File: config.mk
export PLATFORM = ihp-sg13g2
export DESIGN_NAME = channel_receiver
export DESIGN_NICKNAME = d
export VERILOG_FILES = /design/src/rtl/channel_receiver.sv
export SDC_FILE = /design/constraint.sdc
export NUM_CORES = 1
export LEC_CHECK = 0
export BUFFER_PORTS_ARGS = -buffer_cell sg13g2_buf_4
export CORE_ASPECT_RATIO = 1.2
export CORE_MARGIN = 24
export CORE_UTILIZATION = 50
export DETAILED_ROUTE_END_ITERATION = 8
export MAX_ROUTING_LAYER = Metal4
export PLACE_DENSITY = 0.86
export SETUP_SLACK_MARGIN = 0.5
export SLEW_MARGIN = 20
export SYNTH_ARGS = -nofsm -noshare
export SYNTH_HDL_FRONTEND = slang
export SYNTH_SLANG_ARGS = --single-unit
File: constraint.sdc
create_clock -name CLOCK_50 -period 2.8 [get_ports CLOCK_50]
set_clock_uncertainty 0.05 [all_clocks]
set_input_delay 0.28 -clock CLOCK_50 [delete_from_list [all_inputs] [get_ports CLOCK_50]]
set_output_delay 0.28 -clock CLOCK_50 [all_outputs]
set_load 0.01 [all_outputs]
File: src/rtl/channel_receiver.sv
// Hard-slices noisy samples, hunts SYNC_WORD, deframes 16-bit payload words; flywheel holds lock for MAX_MISS-1 bad syncs. RX_SYNC_ERRCNT_EN adds sync bit-error counting.
// Latency: data_valid one cycle after the edge accepting the last payload bit; no backpressure, idle cycles (sample_valid=0) freeze all state.
module channel_receiver #(
    parameter logic        [15:0] SYNC_WORD   = 16'hB5A3,
    parameter logic signed [15:0] THRESHOLD   = 16'sd0,
    parameter int unsigned        MAX_MISS    = 3,
    parameter int unsigned        FRAME_CNT_W = 16
) (
    input  logic                   CLOCK_50,
    input  logic                   reset,
    input  logic [15:0]            sample_in,
    input  logic                   sample_valid,
    output logic [15:0]            data_out,
    output logic                   data_valid,
    output logic                   locked,
    output logic                   sync_lost,
    output logic [FRAME_CNT_W-1:0] frame_count,
    output logic [15:0]            err_count
);

    typedef enum logic [1:0] {HUNT, PAYLOAD, SYNC_CHECK} state_t;

    localparam logic [4:0] MAX_MISS_L = 5'(MAX_MISS);

    state_t                 state, state_nxt;
    logic [15:0]            sr, sr_nxt;
    logic [3:0]             bit_cnt, bit_cnt_nxt;
    logic [4:0]             fill_cnt, fill_cnt_nxt;
    logic [3:0]             miss_cnt, miss_cnt_nxt;
    logic [15:0]            data_out_nxt;
    logic                   data_valid_nxt, sync_lost_nxt;
    logic [FRAME_CNT_W-1:0] frame_count_nxt;
    logic                   bit_in;
    logic                   chk_done;

    assign bit_in   = $signed(sample_in) >= THRESHOLD;
    assign chk_done = sample_valid && (state == SYNC_CHECK) && (bit_cnt == 4'd15);

    always_ff @(posedge CLOCK_50) begin
        if (reset) begin
            state       <= HUNT;
            sr          <= '0;
            bit_cnt     <= '0;
            fill_cnt    <= '0;
            miss_cnt    <= '0;
            data_out    <= '0;
            data_valid  <= 1'b0;
            sync_lost   <= 1'b0;
            locked      <= 1'b0;
            frame_count <= '0;
        end else begin
            state       <= state_nxt;
            sr          <= sr_nxt;
            bit_cnt     <= bit_cnt_nxt;
            fill_cnt    <= fill_cnt_nxt;
            miss_cnt    <= miss_cnt_nxt;
            data_out    <= data_out_nxt;
            data_valid  <= data_valid_nxt;
            sync_lost   <= sync_lost_nxt;
            locked      <= (state_nxt != HUNT);
            frame_count <= frame_count_nxt;
        end
    end

    // The single shift register doubles as the payload/sync assembler: after 16 bits in a state it holds exactly that word.
    always_comb begin
        state_nxt       = state;
        sr_nxt          = sr;
        bit_cnt_nxt     = bit_cnt;
        fill_cnt_nxt    = fill_cnt;
        miss_cnt_nxt    = miss_cnt;
        data_out_nxt    = data_out;
        data_valid_nxt  = 1'b0;
        sync_lost_nxt   = 1'b0;
        frame_count_nxt = frame_count;
        if (sample_valid) begin
            sr_nxt = {sr[14:0], bit_in};
            unique case (state)
                HUNT: begin
                    fill_cnt_nxt = (fill_cnt == 5'd16) ? fill_cnt : fill_cnt + 5'd1;
                    if (fill_cnt >= 5'd15 && sr_nxt == SYNC_WORD) begin
                        state_nxt    = PAYLOAD;
                        bit_cnt_nxt  = '0;
                        miss_cnt_nxt = '0;
                    end
                end
                PAYLOAD: begin
                    bit_cnt_nxt = bit_cnt + 4'd1;
                    if (bit_cnt == 4'd15) begin
                        data_out_nxt    = sr_nxt;
                        data_valid_nxt  = 1'b1;
                        frame_count_nxt = frame_count + FRAME_CNT_W'(1);
                        state_nxt       = SYNC_CHECK;
                    end
                end
                SYNC_CHECK: begin
                    bit_cnt_nxt = bit_cnt + 4'd1;
                    if (bit_cnt == 4'd15) begin
                        if (sr_nxt == SYNC_WORD) begin
                            miss_cnt_nxt = '0;
                            state_nxt    = PAYLOAD;
                        end else if (({1'b0, miss_cnt} + 5'd1) < MAX_MISS_L) begin
                            miss_cnt_nxt = miss_cnt + 4'd1;
                            state_nxt    = PAYLOAD;
                        end else begin
                            state_nxt     = HUNT;
                            sync_lost_nxt = 1'b1;
                            fill_cnt_nxt  = '0;
                            miss_cnt_nxt  = '0;
                        end
                    end
                end
                default: state_nxt = HUNT;
            endcase
        end
    end

`ifdef RX_SYNC_ERRCNT_EN
    logic [4:0]  err_bits;
    logic [16:0] err_sum;

    assign err_bits = 5'($countones(sr_nxt ^ SYNC_WORD));
    assign err_sum  = {1'b0, err_count} + {12'd0, err_bits};

    // Survives loss of lock so noise history accumulates across re-syncs.
    always_ff @(posedge CLOCK_50) begin
        if (reset)
            err_count <= '0;
        else if (chk_done)
            err_count <= err_sum[16] ? 16'hFFFF : err_sum[15:0];
    end
`else
    assign err_count = 16'h0000;
`endif

endmodule

File: ihp-sg13g2_excerpts/config.mk
# Excerpt of ihp-sg13g2/config.mk
# A value set with ?= is a default, which the design's own settings replace.
export DONT_USE_CELLS += \
sg13g2_lgcp_1 \
sg13g2_sighold \
sg13g2_slgcp_1 \
sg13g2_dfrbp_2
export CORE_MARGIN ?= 17.5
export PLACE_DENSITY ?= 0.65
export MIN_ROUTING_LAYER    ?= Metal2
export MAX_ROUTING_LAYER    ?= Metal5
File: ihp-sg13g2_excerpts/tech.lef
# Excerpt of ihp-sg13g2/lef/sg13g2_tech.lef
LAYER Metal1
  TYPE ROUTING ;
  DIRECTION HORIZONTAL ;
  PITCH 0.42 ;
  WIDTH 0.16 ;
END Metal1
LAYER Metal2
  TYPE ROUTING ;
  DIRECTION VERTICAL ;
  PITCH 0.48 ;
  WIDTH 0.20 ;
END Metal2
LAYER Metal3
  TYPE ROUTING ;
  DIRECTION HORIZONTAL ;
  PITCH 0.42 ;
  WIDTH 0.20 ;
END Metal3
LAYER Metal4
  TYPE ROUTING ;
  DIRECTION VERTICAL ;
  PITCH 0.48 ;
  WIDTH 0.20 ;
END Metal4
LAYER Metal5
  TYPE ROUTING ;
  DIRECTION HORIZONTAL ;
  PITCH 0.42 ;
  WIDTH 0.20 ;
END Metal5
# Excerpt of ihp-sg13g2/lef/sg13g2_stdcell.lef
SITE CoreSite
  CLASS CORE ;
  SIZE 0.48 BY 3.78 ;
END CoreSite
File: ihp-sg13g2_excerpts/setRC.tcl
# Excerpt of ihp-sg13g2/setRC.tcl
# kohm/um and pF/um, for estimates until the routed wires are extracted.
set_layer_rc -layer Metal2 -resistance 2.53519E-03 -capacitance 1.69121E-04
set_layer_rc -layer Metal3 -resistance 1.54329E-03 -capacitance 1.82832E-04
set_layer_rc -layer Metal4 -resistance 6.31424E-04 -capacitance 1.66454E-04
set_layer_rc -layer Metal5 -resistance 6.84051E-04 -capacitance 8.57431E-05
set_wire_rc -signal -resistance 2.07259E-03 -capacitance 1.73072E-04
set_wire_rc -clock -resistance 2.48603E-03 -capacitance 1.44812E-04
File: ihp-sg13g2_excerpts/cells.lib
/* An excerpt, not the whole library; the values are those that the flow read. It holds, for a
   selection of cell families, the type with the most total area after synthesis (run 1). Some cells
   of the worst setup path after layout (run 1) are included. Some of that path's arcs have their
   delay table, in full. The other tables are samples, cut to their first index points. Everything
   else is left out. */
/* ihp-sg13g2/lib/sg13g2_stdcell_typ_1p20V_25C.lib */
library (sg13g2_stdcell_typ_1p20V_25C) {
  delay_model : table_lookup;
  capacitive_load_unit (1,pf);
  leakage_power_unit : "1pW";
  time_unit : "1ns";
  voltage_unit : "1V";
  nom_temperature : 25;
  nom_voltage : 1.2;
  operating_conditions (sg13g2_stdcell_typ_1p20V_25C) {
    process : 1;
    temperature : 25;
    voltage : 1.2;
  }
  power_lut_template (POWER_7x7ds1) {
    variable_1 : input_transition_time;
    variable_2 : total_output_net_capacitance;
  }
  lu_table_template (TIMING_DELAY_7x7ds1) {
    variable_1 : input_net_transition;
    variable_2 : total_output_net_capacitance;
  }
  power_lut_template (passive_POWER_7x1ds1) {
    variable_1 : input_transition_time;
  }
  cell (sg13g2_a21oi_1) {
    area : 9.072;
    cell_leakage_power : 114.477;
    pin (Y) {
      direction : "output";
      function : "!((A1*A2)+B1)";
    }
    pin (A1) {
      direction : "input";
      capacitance : 0.00301392;
    }
    pin (A2) {
      direction : "input";
      capacitance : 0.00304949;
    }
    pin (B1) {
      direction : "input";
      capacitance : 0.00287829;
    }
  }
  cell (sg13g2_buf_1) {
    area : 7.2576;
    cell_leakage_power : 110.317;
    pin (X) {
      direction : "output";
      function : "A";
      timing () {
        related_pin : "A";
        timing_sense : positive_unate;
        timing_type : combinational;
        cell_fall (TIMING_DELAY_7x7ds1) {
          index_1 ("0.0186, 0.0966, 0.174, 0.3294, 0.6408, 1.263, 2.5074");
          index_2 ("0.001, 0.0234, 0.039, 0.0648, 0.108, 0.18, 0.3");
          values ( \
            "0.0526983, 0.107891, 0.142774, 0.200168, 0.296146, 0.455843, 0.722237", \
            "0.0854813, 0.142136, 0.177085, 0.234525, 0.330515, 0.491617, 0.756459", \
            "0.105421, 0.163464, 0.198522, 0.256115, 0.352066, 0.511884, 0.778005", \
            "0.132725, 0.194589, 0.229552, 0.287209, 0.383192, 0.54323, 0.809102", \
            "0.16867, 0.237272, 0.27227, 0.32979, 0.425438, 0.585066, 0.851331", \
            "0.212305, 0.292907, 0.329177, 0.387075, 0.482603, 0.641712, 0.908017", \
            "0.262584, 0.362418, 0.402889, 0.463657, 0.559591, 0.719389, 0.985341" \
          );
        }
      }
    }
    pin (A) {
      direction : "input";
      capacitance : 0.00226339;
    }
  }
  cell (sg13g2_dfrbpq_1) {
    area : 48.9888;
    cell_leakage_power : 510.516;
    pin (Q) {
      direction : "output";
      function : "IQ";
      timing () {
        related_pin : "CLK";
        timing_sense : non_unate;
        timing_type : rising_edge;
        cell_rise (TIMING_DELAY_7x7ds1) {
          index_1 ("0.0186, 0.0966, 0.174, 0.3294, 0.6408, 1.263, 2.5074");
          index_2 ("0.001, 0.0234, 0.039, 0.0648, 0.108, 0.18, 0.3");
          values ( \
            "0.156312, 0.221556, 0.264872, 0.336742, 0.456284, 0.655461, 0.98727", \
            "0.193883, 0.259702, 0.303134, 0.374646, 0.494267, 0.693571, 1.02603", \
            "0.219552, 0.28525, 0.328671, 0.400172, 0.519756, 0.718981, 1.05283", \
            "0.258003, 0.323679, 0.367198, 0.438686, 0.558207, 0.75734, 1.0894", \
            "0.313349, 0.378983, 0.422406, 0.494019, 0.613563, 0.812697, 1.14462", \
            "0.389671, 0.455303, 0.498808, 0.570266, 0.689911, 0.889149, 1.22102", \
            "0.492522, 0.55849, 0.601935, 0.673454, 0.793027, 0.992345, 1.32417" \
          );
        }
      }
    }
    pin (CLK) {
      direction : "input";
      capacitance : 0.00276968;
      internal_power () {
        rise_power (passive_POWER_7x1ds1) {
          index_1 ("0.0186, 0.0966");
          values ( \
            "0.0110468, 0.0106605" \
          );
        }
      }
    }
    pin (D) {
      direction : "input";
      capacitance : 0.00141962;
    }
    pin (RESET_B) {
      direction : "input";
      capacitance : 0.00508666;
    }
    ff (IQ,IQN) {
      clear : "RESET_B'";
      clocked_on : "CLK";
      next_state : "D";
    }
  }
  cell (sg13g2_nand2_1) {
    area : 7.2576;
    cell_leakage_power : 81.2456;
    pin (Y) {
      direction : "output";
      function : "!(A*B)";
      internal_power () {
        related_pin : "B";
        rise_power (POWER_7x7ds1) {
          index_1 ("0.0186, 0.0966");
          index_2 ("0.001, 0.0234, 0.039");
          values ( \
            "0.00191815, 0.00206323, 0.00203896", \
            "0.00176814, 0.00192937, 0.00193448" \
          );
        }
      }
    }
    pin (A) {
      direction : "input";
      capacitance : 0.00288593;
    }
    pin (B) {
      direction : "input";
      capacitance : 0.00297812;
    }
  }
  cell (sg13g2_nand4_1) {
    area : 10.8864;
    pin (Y) {
      direction : "output";
      function : "!(A*B*C*D)";
      timing () {
        related_pin : "B";
        timing_sense : negative_unate;
        timing_type : combinational;
        cell_fall (TIMING_DELAY_7x7ds1) {
          index_1 ("0.0186, 0.0966, 0.174, 0.3294, 0.6408, 1.263, 2.5074");
          index_2 ("0.001, 0.0234, 0.039, 0.0648, 0.108, 0.18, 0.3");
          values ( \
            "0.0712232, 0.249198, 0.371532, 0.573904, 0.912287, 1.4768, 2.41725", \
            "0.0971045, 0.281225, 0.404159, 0.607289, 0.945852, 1.51009, 2.45048", \
            "0.115536, 0.311595, 0.435433, 0.638403, 0.97753, 1.54208, 2.48256", \
            "0.142168, 0.366828, 0.495835, 0.701153, 1.0408, 1.60588, 2.54714", \
            "0.179651, 0.458491, 0.602686, 0.821321, 1.16821, 1.73442, 2.67545", \
            "0.235331, 0.597597, 0.774187, 1.02576, 1.4034, 1.98936, 2.93715", \
            "0.322433, 0.80121, 1.02814, 1.34115, 1.78887, 2.44142, 3.4374" \
          );
        }
      }
    }
    pin (A) {
      direction : "input";
      capacitance : 0.00287103;
    }
    pin (B) {
      direction : "input";
      capacitance : 0.00301034;
    }
    pin (C) {
      direction : "input";
      capacitance : 0.00302907;
    }
    pin (D) {
      direction : "input";
      capacitance : 0.00299934;
    }
  }
  cell (sg13g2_nor2_1) {
    area : 7.2576;
    cell_leakage_power : 82.9235;
    pin (Y) {
      direction : "output";
      function : "!(A+B)";
    }
    pin (A) {
      direction : "input";
      capacitance : 0.00304068;
    }
    pin (B) {
      direction : "input";
      capacitance : 0.00291906;
    }
  }
}
**The excerpt's cells in the synthesized netlist (run 1)**

Cells by type:

| library cell | count | area (um^2) |
|---|---|---|
| dfrbpq_1 | 63 | 3086.3 |
| nand2_1 | 78 | 566.1 |
| a21oi_1 | 45 | 408.2 |
| nor2_1 | 31 | 225.0 |
| buf_1 | 27 | 196.0 |
| nand4_1 | 6 | 65.3 |
| other types (24) | 105 | 1139.4 |
| total | 355 | 5686.3 |

**Slew, load and delay along the final worst setup path (run 1)**

Loads are pin plus wire capacitance. Wire resistance can move a delay away from a plain table lookup.

- Path kind: reg2reg
- Clock arrival at the launching flip-flop: 0.3268 ns

Arc by arc:

| library cell | timing arc | edges | wire delay to the input (ns) | input slew (ns) | load capacitance (pF) | cell delay (ns) |
|---|---|---|---|---|---|---|
| dfrbpq_1 | CLK->Q | rise->rise | 0.0000 | 0.0304 | 0.0290 | 0.2428 |
| nand4_1 | B->Y | rise->fall | 0.0004 | 0.1234 | 0.0033 | 0.1232 |
| buf_1 | A->X | fall->fall | 0.0000 | 0.0849 | 0.0443 | 0.1830 |
| nor2_2 | A->Y | fall->rise | 0.0011 | 0.1419 | 0.0241 | 0.1530 |
| buf_1 | A->X | rise->rise | 0.0002 | 0.1441 | 0.0343 | 0.1927 |
| buf_1 | A->X | rise->rise | 0.0005 | 0.1458 | 0.0264 | 0.1709 |
| buf_1 | A->X | rise->rise | 0.0006 | 0.1140 | 0.0346 | 0.1851 |
| nand2_1 | B->Y | rise->fall | 0.0004 | 0.1470 | 0.0035 | 0.0819 |
| a21oi_1 | A1->Y | fall->rise | 0.0000 | 0.0463 | 0.0048 | 0.0785 |

- Arrival time: 1.7412 ns
- Required time: 2.9494 ns
- Setup slack: 1.2081 ns

==> run metrics, run 1 <==
initial DRC count 175; sequential area share after synthesis around 54%; fill count between 500 and 600; routed wire length slightly below 10,000 um; Clk pwr share around a third; Rows 30; setup_tns 0 ns; Final ANT Viol Nets 0; first-pass GRT wire length between 15,000 and 20,000 um; Fin Hold WS 0.0500 ns; top fanout value on the critical path 8; Net Sw Frac 15.0%; Final Cycle Share 56.9%; CP Data Required Time slightly below 3 ns; Crit. End Element register; PD cells between 200 and 300 nW/um^2; reg2reg end data_out[4]$_SDFFE_PP0P_; Top Metal Used Metal4; slew margin rel. between 80 and 90%; Crit Path Category register to register; Final Hold Viols 0; Well Taps 0; YS warnings 1; Min-Delay Path Class input pin to register; CP Launch Type register; post-route cell area about 7100 um^2; initial core utilization 51.7%; vias in the first global route ~2.5k; DRT Metal2 WL between 5000 and 6000 um; Critical Path Start bit_cnt[0]$_SDFFE_PP0P_; global route overflow 0; wire length on Metal3 about 3700 um; Synth Flop Type dfrbpq_1; min-delay src reset; hold-fix buffers at CTS 0; DP HPWL around 7600 um; P&R area growth vs syn 24.4%; Unique masters post-synth 30; outcome finished with violations; syn_area_per_cell ~16 um^2; GR Util All Layers under 10%; layout cell share with drive strength beyond 1 12.6%; Vert. Die Dim between 150 and 200 um; layout net count between 400 and 500; max-cap viol count 0; Post-CTS Setup Inserts 0; Arr. time, crit path around 1.7 ns; failing checks max-fanout violations; hold path endpoint sr[8]$_SDFFE_PP0P_; Clk pin slew, worst setup/hold paths about 0.030 ns; Metal4 WL post-DR 319 um; Post-Synthesis Cells ~360; P_sw about 0.00029 W; Pleak around 280 nW; num ports 70; reg2reg path depth 8; hold path depth 2; total power 0.00196 W; pins over their fanout limit 1; Placement Cell Area between 6000 and 7000 um^2; Mapped Area around 5700 um^2; initial antenna violation count 0; Inserted Clock Buffers 17; worst-skew pair later-pin latency 0.33 ns; drt pass-1 iters 4; DR DRC count 0; post-cts gate resize count 0; worst-margin pin slew approximately 0.36 ns; minimum clock period 1.59 ns; Die W between 100 and 150 um; worst reg-to-reg setup slack roughly 1.2 ns; number of vias per cell about 5.3; H-tree depth 4; Final GP Congestion approximately 0.62; CTS Sinks 63; Power Internal ~0.0017 W; Final Max Tran Viols 0; number of diodes 0; Logic pwr share 2.9%; synthesis-stage register bit count between 60 and 70; Clock Path Buffers 2; largest net degree at the start of global routing 17; unrepaired setup endpoints after global routing no; fmax ~630 MHz; Final Setup Violations 0; Clock Tree Root buf_4; Layout Utilization 64.3%; DR vias 2,506; most common cell after layout, fill and taps aside nand2_1; drt wl/cell between 20 and 25 um; commonest cells after routing, fill and taps aside nand2_1 (78), dfrbpq_1 (63), tiehi (63); Flop pwr share 62.6%; CTS tree done; maximum VDD drop ~2300 uV; Die ar. between 20,000 and 25,000 um^2; core area between 10,000 and 15,000 um^2; Reg2Reg Launch Point bit_cnt[0]$_SDFFE_PP0P_; port bufs 38
-- worst max-delay path by stage --
stage | end
floorplan | frame_count[9]$_SDFFE_PP0P_
global placement | data_out[8]$_SDFFE_PP0P_
detailed placement | data_out[4]$_SDFFE_PP0P_
CTS | data_out[4]$_SDFFE_PP0P_
global route | data_out[4]$_SDFFE_PP0P_
finish | data_out[4]$_SDFFE_PP0P_
-- final cells by class --
cell class / instances / area [um^2] / share of cell area, %
Multi-Input combinational cell: 246 / 2250 / 31.8
Clock buffer: 17 / 392 / 5.54
Sequential cell: 63 / 3090 / 43.6
Tie cell: 79 / 573 / 8.10
Inverter: 11 / 59.9 / 0.846
Clock inverter: 1 / 5.44 / 0.0769
Timing Repair Buffer: 60 / 711 / 10.1
-- cells in the mapped netlist (all sizes together), types with 5 or more instances --
| master | instances | area share, % |
|---|---|---|
| a21oi | 45 | 7.2 |
| a221oi | 6 | 1.5 |
| buf | 33 | 4.9 |
| dfrbpq | 63 | 54 |
| inv | 11 | 1.1 |
| nand2 | 78 | 10 |
| nand2b | 8 | 1.3 |
| nand3 | 14 | 2.2 |
| nand4 | 6 | 1.1 |
| nor2 | 32 | 4.1 |
| nor3 | 6 | 0.96 |
| nor4 | 5 | 1.5 |
| o21ai | 11 | 1.8 |
| or2 | 5 | 0.83 |
| xor2 | 11 | 2.8 |
-- sequential cells by signal, indices dropped and copies added, names as in the netlist --
signal       cells
data_out        16
frame_count     16
sr              15
fill_cnt         5
bit_cnt          4
miss_cnt         2
state            2
data_valid       1
locked           1
sync_lost        1
-- routing by layer --
metal | vias up | track usage (%)
Metal1 | 1384 | -
Metal4 | 0 | 0
Metal5 | - | -
Metal2 | 1069 | 17.6
Metal3 | 53 | 7.61
-- power groups by stage --
stage	Combinational (W)	Sequential [W]	Clock (W)
after global routing	0.0000647	0.00123	0.000731
final	0.0000563	0.00123	0.000678
after global placement	0.0000523	0.00124	0
after floorplan	0.0000450	0.00124	0
after detailed placement	0.0000534	0.00124	0
after CTS	0.0000536	0.00123	0.000693
-- through the flow --
step	worst slack, ns	std cells
2_1_floorplan	1.64	432
3_3_place_gp	1.16	459
3_5_place_dp	1.13	459
4_1_cts	1.20	477
5_1_grt	1.06	477
6_report	1.21	477
-- cells by family after synthesis --
logic type,synth area share (%)
other,0.255
AO/OA/AOI/OAI,11.1
flip-flops,54.3
buffers and inverters,5.97
XOR/XNOR,3.83
AND/OR/NAND/NOR,24.5
-- critical path, cell delays in order (launching register included) --
cell and delay, ns:
dfrbpq_1 0.24, nand4_1 0.12, buf_1 0.18, nor2_2 0.15
buf_1 0.19, buf_1 0.17, buf_1 0.19, nand2_1 0.08
a21oi_1 0.08
Power figures use the tool's default switching activity.
==> run 2: changes to the inputs <==
--- a/config.mk
+++ b/config.mk
@@ -5,13 +5,14 @@
 export SDC_FILE = /design/constraint.sdc
 export NUM_CORES = 1
 export LEC_CHECK = 0
+export ABC_AREA = 1
 export BUFFER_PORTS_ARGS = -buffer_cell sg13g2_buf_4
 export CORE_ASPECT_RATIO = 1.2
 export CORE_MARGIN = 24
 export CORE_UTILIZATION = 50
 export DETAILED_ROUTE_END_ITERATION = 8
 export MAX_ROUTING_LAYER = Metal4
-export PLACE_DENSITY = 0.86
+export PLACE_DENSITY = 0.87
 export SETUP_SLACK_MARGIN = 0.5
 export SLEW_MARGIN = 20
 export SYNTH_ARGS = -nofsm -noshare
==> constraint.sdc (replaced) <==
create_clock -name CLOCK_50 -period 1.6 [get_ports CLOCK_50]
set_clock_uncertainty 0.05 [all_clocks]
set_input_delay 0.16 -clock CLOCK_50 [delete_from_list [all_inputs] [get_ports CLOCK_50]]
set_output_delay 0.16 -clock CLOCK_50 [all_outputs]
set_load 0.01 [all_outputs]
==> run 2 against run 1 <==
Net effect: the flow still finishes with violations (max-fanout violations); die area down 4.5%; count of clock-buffer cells in the layout increased by 14; global-route usage up 1.3 points; via count up 24%.
==> run metrics, run 2 <==
area share of the largest cell type after synthesis 58.0% (+3.7 points); Crit. End Element register; Metal4 WL post-DR 1260 um (+300%); Critical path buffers and inverters 2 (-2); slew margin rel. 90.7% (+5.0 points); most used cell, CP nor3_2; YS warnings 1 (unchanged); number of diodes 0 (unchanged); port bufs 38 (unchanged); Rows 29 (-3.3%); top fanout value on the critical path 4 (-4); DRT Metal2 WL 7880 um (+37%); Final Setup Violations 0 (unchanged); CTS Sinks 63 (unchanged); PD cells 460 nW/um^2 (+66%); Final Hold Viols 0 (unchanged); drt wl/cell 26.2 um (+28%); CTS tree done; Critical Path Start bit_cnt[2]$_SDFFE_PP0P_; register area 3120 um^2 (+1.1%); initial DRC count 237 (+35%); number of vias per cell 5.79 (+10%); area of the multi-input gates 2060 um^2 (-8.3%); Unique masters post-synth 20 (-33%); num ports 70 (unchanged); Inserted Clock Buffers 17 (unchanged); Top Metal Used Metal4; minimum clock period 1.56 ns (-0.0326 ns); Worst path max stage delay 0.21 ns (-0.03 ns); post-route cell area 8030 um^2 (+14%); min-delay src sample_valid; core area 10,300 um^2 (-6.2%); drt pass-1 iters 4 (unchanged); layout cell share with drive strength beyond 1 34.0% (+21 points); Clk pin slew, worst setup/hold paths 0.03 ns (about the same); Clock Path Buffers 2 (unchanged); initial core utilization 51.6% (-0.13 points); fmax 641 MHz (+2.1%); Well Taps 0 (unchanged); # placed instances 448 (-2.4%); DR DRC count 0 (unchanged); Final Max Tran Viols 0 (unchanged); failing checks max-fanout violations; DP HPWL 7670 um (+0.69%); Fin Hold WS 0.114 ns (+0.0639 ns); H-tree depth 4 (unchanged); crit-path leading delay family simple AND/OR/NAND/NOR gates; layout net count 541 (+8.9%); final non-filler cell total 535 (+12%); Crit-path slowest cell dfrbpq_1; Post-Synthesis Cells 341 (-3.9%); maximum VDD drop 4200 uV (+85%); routed wire length 14,000 um (+44%); count leader, synth dfrbpq_1; Mapped Area 5320 um^2 (-6.4%); Final GP Congestion 0.621 (-0.34%); crit-path cells inv_2 > nor3_2 > nand2_2 > nor3_2 > nand4_1 > buf_2 > nor3_2 > nand3_1 > nand2b_1 > nor2b_2; hold path endpoint sr[5]$_SDFFE_PP0P_; Vert. Die Dim 161 um (-2.3%); reg2reg path depth 10 (+2); Synth Flop Type dfrbpq_1; Min-Delay Path Class input pin to register; CP Data Required Time 1.76 ns (-1.19 ns); GR Util All Layers 9.65% (+1.3 points); syn_area_per_cell 15.6 um^2 (-2.6%); Pleak 220 nW (-22%); Regs by FF count data_out (16), frame_count (16), sr (15); Reg2Reg Launch Point bit_cnt[2]$_SDFFE_PP0P_; commonest cells after routing, fill and taps aside tiehi (63), buf_1 (63), dfrbpq_1 (45); outcome finished with violations; Crit. path cell count 10 (+2); initial antenna violation count 0 (unchanged); Arr. time, crit path 1.72 ns (-0.02 ns); wire length on Metal3 4880 um (+32%); global route overflow 0 (unchanged); worst-margin pin slew 0.233 ns (-0.125 ns); Placement Cell Area 6430 um^2 (-3.6%); unrepaired setup endpoints after global routing yes; hold path depth 3 (+1); vias in the first global route 2,650 (+4.5%); Final Cycle Share 97.5% (+41 points); worst-skew pair later-pin latency 0.33 ns (about the same); Final ANT Viol Nets 0 (unchanged); pins over their fanout limit 1 (unchanged); synthesis-stage register bit count 63 (unchanged); first-pass GRT wire length 17,700 um (+10%); P&R area growth vs syn 51.0%; Die W 142 um (-2.2%); Die ar. 22,900 um^2 (-4.5%); CP Launch Type register; Crit Path Category register to register; Synth area leader dfrbpq_1; reg2reg end frame_count[15]$_SDFFE_PP0P_; sequential area share after synthesis 58.0% (+3.7 points); DR vias 3,098 (+24%); top cells by count, synth dfrbpq_1 (63), inv_1 (48), a21oi_1 (45); max-cap viol count 0 (unchanged); largest net degree at the start of global routing 17 (unchanged); Clock Tree Root buf_4; dominant cells by area after synthesis dfrbpq_1 (58%), a21oi_1 (7.7%), o21ai_1 (6.5%); fill count 359 (-35%); worst reg-to-reg setup slack 0.04 ns (-1.17 ns)
==> run 2: cell count changes in the layout (fill, tap and decap cells not counted), sizes merged, moves of 12 or more <==
cell / delta
nand2: -48
nand3: -12
o21ai: +27
nor3: +17
buf: +64
inv: +37
==> run 2: layout make-up <==
cell class | count | area share [%]
Clock buffer | 31 | 6.14
Clock inverter | 1 | 0.0678
Inverter | 48 | 4.00
Multi-Input combinational cell | 199 | 25.6
Sequential cell | 63 | 38.8
Tie cell | 79 | 7.14
Timing Repair Buffer | 114 | 18.2
==> run 2: cell families after synthesis <==
group / Yosys count / share of synthesized area [%]
simple gates: 116 / 18.7
compound gates: 83 / 14.2
flops: 63 / 58.0
other cells: 2 / 0.273
buf+inv: 77 / 8.87
==> run 2: tightest hold or removal path, cell delays in order <==
cell and delay [ns]:
buf_4 0.09, buf_1 0.13, a21oi_1 0.08
==> run 2: metal layers <==
layer,track usage [%],up-vias
Metal5,-,-
Metal1,-,1457
Metal4,0.180,0
Metal3,8.87,192
Metal2,20.1,1449
==> run 2: timing repair <==
item | 4_1_cts | 5_1_grt
hold buffers | 4 | 0
pin swaps | 19 | 25
setup buffers | 29 | 22
endpoints found under the setup margin | 40 | 46
resized for setup | 49 | 77
endpoints found under the hold margin | 5 | 0
==> run 2: how the worst max path moves through the flow <==
stage                                         endpoint
after floorplan           frame_count[15]$_SDFFE_PP0P_
after global placement    frame_count[15]$_SDFFE_PP0P_
after detailed placement  frame_count[15]$_SDFFE_PP0P_
after CTS                 frame_count[15]$_SDFFE_PP0P_
after global routing      frame_count[15]$_SDFFE_PP0P_
final                     frame_count[15]$_SDFFE_PP0P_
==> run 2: power breakdown <==
part / internal (W) / switching, W
Combinational: 0.0000459 / 0.000112
Clock: 0.000852 / 0.000492
Sequential: 0.00217 / 0.0000209
Total: 0.00307 / 0.000625
==> run 2: metrics by stage <==
step	total power, W	TNS (ns)	utilization, %	setup WS (ns)
5_1_grt	0.00380	-0.0152	77.9	-0.0152
6_report	0.00370	0	77.9	0.0407
3_3_place_gp	0.00231	0	62.4	0.141
3_5_place_dp	0.00232	0	62.4	0.0261
2_1_floorplan	0.00229	0	-	0.180
4_1_cts	0.00366	0	71.9	0.168
==> run 3: changes to the inputs <==
--- a/config.mk
+++ b/config.mk
@@ -7,12 +7,15 @@
 export LEC_CHECK = 0
 export ABC_AREA = 1
 export BUFFER_PORTS_ARGS = -buffer_cell sg13g2_buf_4
+export CELL_PAD_IN_SITES_DETAIL_PLACEMENT = 0
+export CELL_PAD_IN_SITES_GLOBAL_PLACEMENT = 2
 export CORE_ASPECT_RATIO = 1.2
 export CORE_MARGIN = 24
-export CORE_UTILIZATION = 50
+export CORE_UTILIZATION = 35
 export DETAILED_ROUTE_END_ITERATION = 8
+export GPL_ROUTABILITY_DRIVEN = 0
 export MAX_ROUTING_LAYER = Metal4
-export PLACE_DENSITY = 0.87
+export PLACE_DENSITY = 0.93
 export SETUP_SLACK_MARGIN = 0.5
 export SLEW_MARGIN = 20
 export SYNTH_ARGS = -nofsm -noshare
==> run 3 against run 2 <==
Net effect: the flow still finishes with violations (max-fanout violations); sequential power hardly changed; sequential cell count is the same; critical path type unchanged; global-route usage down 2.6 points; cell area down 3.2%.
==> run metrics, run 3 (synthesis results as in run 2) <==
outcome finished with violations; failing checks max-fanout violations; Clk pin slew, worst setup/hold paths 0.03 ns (about the same); core area 14,900 um^2 (+44%); setup_tns 0 ns (unchanged); Final ANT Viol Nets 0 (unchanged); Arr. time, crit path 1.54 ns (-0.18 ns); routed wire length 10,600 um (-24%); worst reg-to-reg setup slack 0.22 ns (+0.18 ns); layout net count 545 (+0.74%); slew margin rel. 92.0% (+1.3 points); Crit. End Element register; Inserted Clock Buffers 17 (unchanged); Crit Path Category register to register; Metal4 WL post-DR 172 um (-86%); pins over their fanout limit 1 (unchanged); worst-skew pair later-pin latency 0.33 ns (about the same); num ports 70 (unchanged); DP HPWL 7490 um (-2.4%); layout cell share with drive strength beyond 1 30.8% (-3.2 points); largest net degree at the start of global routing 17 (unchanged); worst-margin pin slew 0.200 ns (-0.0330 ns); initial antenna violation count 0 (unchanged); Regs by FF count data_out (16), frame_count (16), sr (15); initial core utilization 35.8% (-16 points); maximum VDD drop 15,100 uV (+260%); DR DRC count 0 (unchanged); Final Setup Violations 0 (unchanged); GR Util All Layers 7.01% (-2.6 points); Final Cycle Share 86.5% (-11 points); port bufs 38 (unchanged); Clock Path Buffers 2 (unchanged); drt pass-1 iters 4 (unchanged); fmax 723 MHz (+13%); number of vias per cell 4.77 (-18%); Final Max Tran Viols 0 (unchanged); max-cap viol count 0 (unchanged); global route overflow 0 (unchanged); PD cells 471 nW/um^2 (+2.3%); Fin Hold WS 0.0982 ns (-0.0157 ns); vias in the first global route 2,613 (-1.4%); top fanout value on the critical path 3 (-1); number of diodes 0 (unchanged); wire length on Metal3 3960 um (-19%); DR vias 2,572 (-17%); first-pass GRT wire length 16,600 um (-5.9%); Die ar. 29,400 um^2 (+28%); commonest cells after routing, fill and taps aside buf_1 (77), tiehi (63), dfrbpq_1 (45); Final Hold Viols 0 (unchanged); initial DRC count 137 (-42%); Min-Delay Path Class input pin to register; Vert. Die Dim 183 um (+14%); Layout Utilization 52.4% (-26 points); CTS Sinks 63 (unchanged); DP Worst Slack 0.0978 ns (+0.0717 ns); CP Data Required Time 1.75 ns (about the same); Placement Cell Area 6450 um^2 (+0.23%); most common cell after layout, fill and taps aside buf_1; Clock Tree Root buf_4; Rows 35 (+21%); Well Taps 0 (unchanged); Pleak 487 nW (+120%); CP Launch Type register; post-route cell area 7780 um^2 (-3.2%); Final WS setup 0.216 ns (+0.175 ns); DRT Metal2 WL 6490 um (-18%); unrepaired setup endpoints after global routing yes; H-tree depth 4 (unchanged); Die W 161 um (+13%); minimum clock period 1.38 ns (-0.175 ns); drt wl/cell 19.7 um (-25%); CTS tree done; P&R area growth vs syn 46.2%
## run 3: cell types whose count changed in the layout (fill, tap and decap cells not counted), sizes merged
cell,change
buf,+6
dlygate4sd3,-2
## run 3: path summary, 6_finish.rpt
kind,startpoint,end,depth (start not counted)
max,frame_count[1]$_SDFFE_PP0P_,frame_count[6]$_SDFFE_PP0P_,14
min,reset,frame_count[0]$_SDFFE_PP0P_,3
max reg2reg,frame_count[1]$_SDFFE_PP0P_,frame_count[6]$_SDFFE_PP0P_,14
min reg2reg,data_out[9]$_SDFFE_PP0P_,data_out[9]$_SDFFE_PP0P_,2
## run 3: layer usage
metal	global-route usage (%)	share of wire, %	up-vias
Metal2	14.1	61	1092
Metal5	-	0	-
Metal1	-	-	1456
Metal3	6.94	37	24
Metal4	0	1.6	0
## run 3: per-stage QoR
stage	instances	total power, W
floorplan	418	0.00229
global placement	451	0.00232
detailed placement	451	0.00232
CTS	519	0.00368
global route	539	0.00380
finish	539	0.00366
## run 3: worst max-delay path, cell delays in order (launching register included)
cell	delay, ns
dfrbpq_2	0.20
nand2_2	0.07
nand2b_1	0.12
buf_1	0.08
buf_1	0.06
buf_1	0.06
buf_1	0.06
buf_1	0.06
buf_1	0.06
buf_1	0.06
buf_1	0.07
buf_2	0.07
nor2_2	0.08
nor2_2	0.05
nor3_2	0.08
## run 3: cell type report
type,count,area (um^2)
tie cells,79,573
clock buffers,31,494
multi-input cells,199,2000
clock inverters,1,5.44
repair buffers,118,1260
inverters,48,321
flip-flops and latches,63,3120
fillers,861,7080
## run 3: what timing repair did
action / in CTS / in global routing
gates resized for setup: 52 / 52
hold buffers: 2 / 0
hold endpoints to repair: 7 / 0
pin swaps: 15 / 21
endpoints found under the setup margin: 42 / 44
setup buffers: 34 / 20
## run 3: power breakdown
part / switching, W / internal [W]
logic: 0.0000995 / 0.0000469
registers: 0.0000172 / 0.00218
clock network: 0.000471 / 0.000852
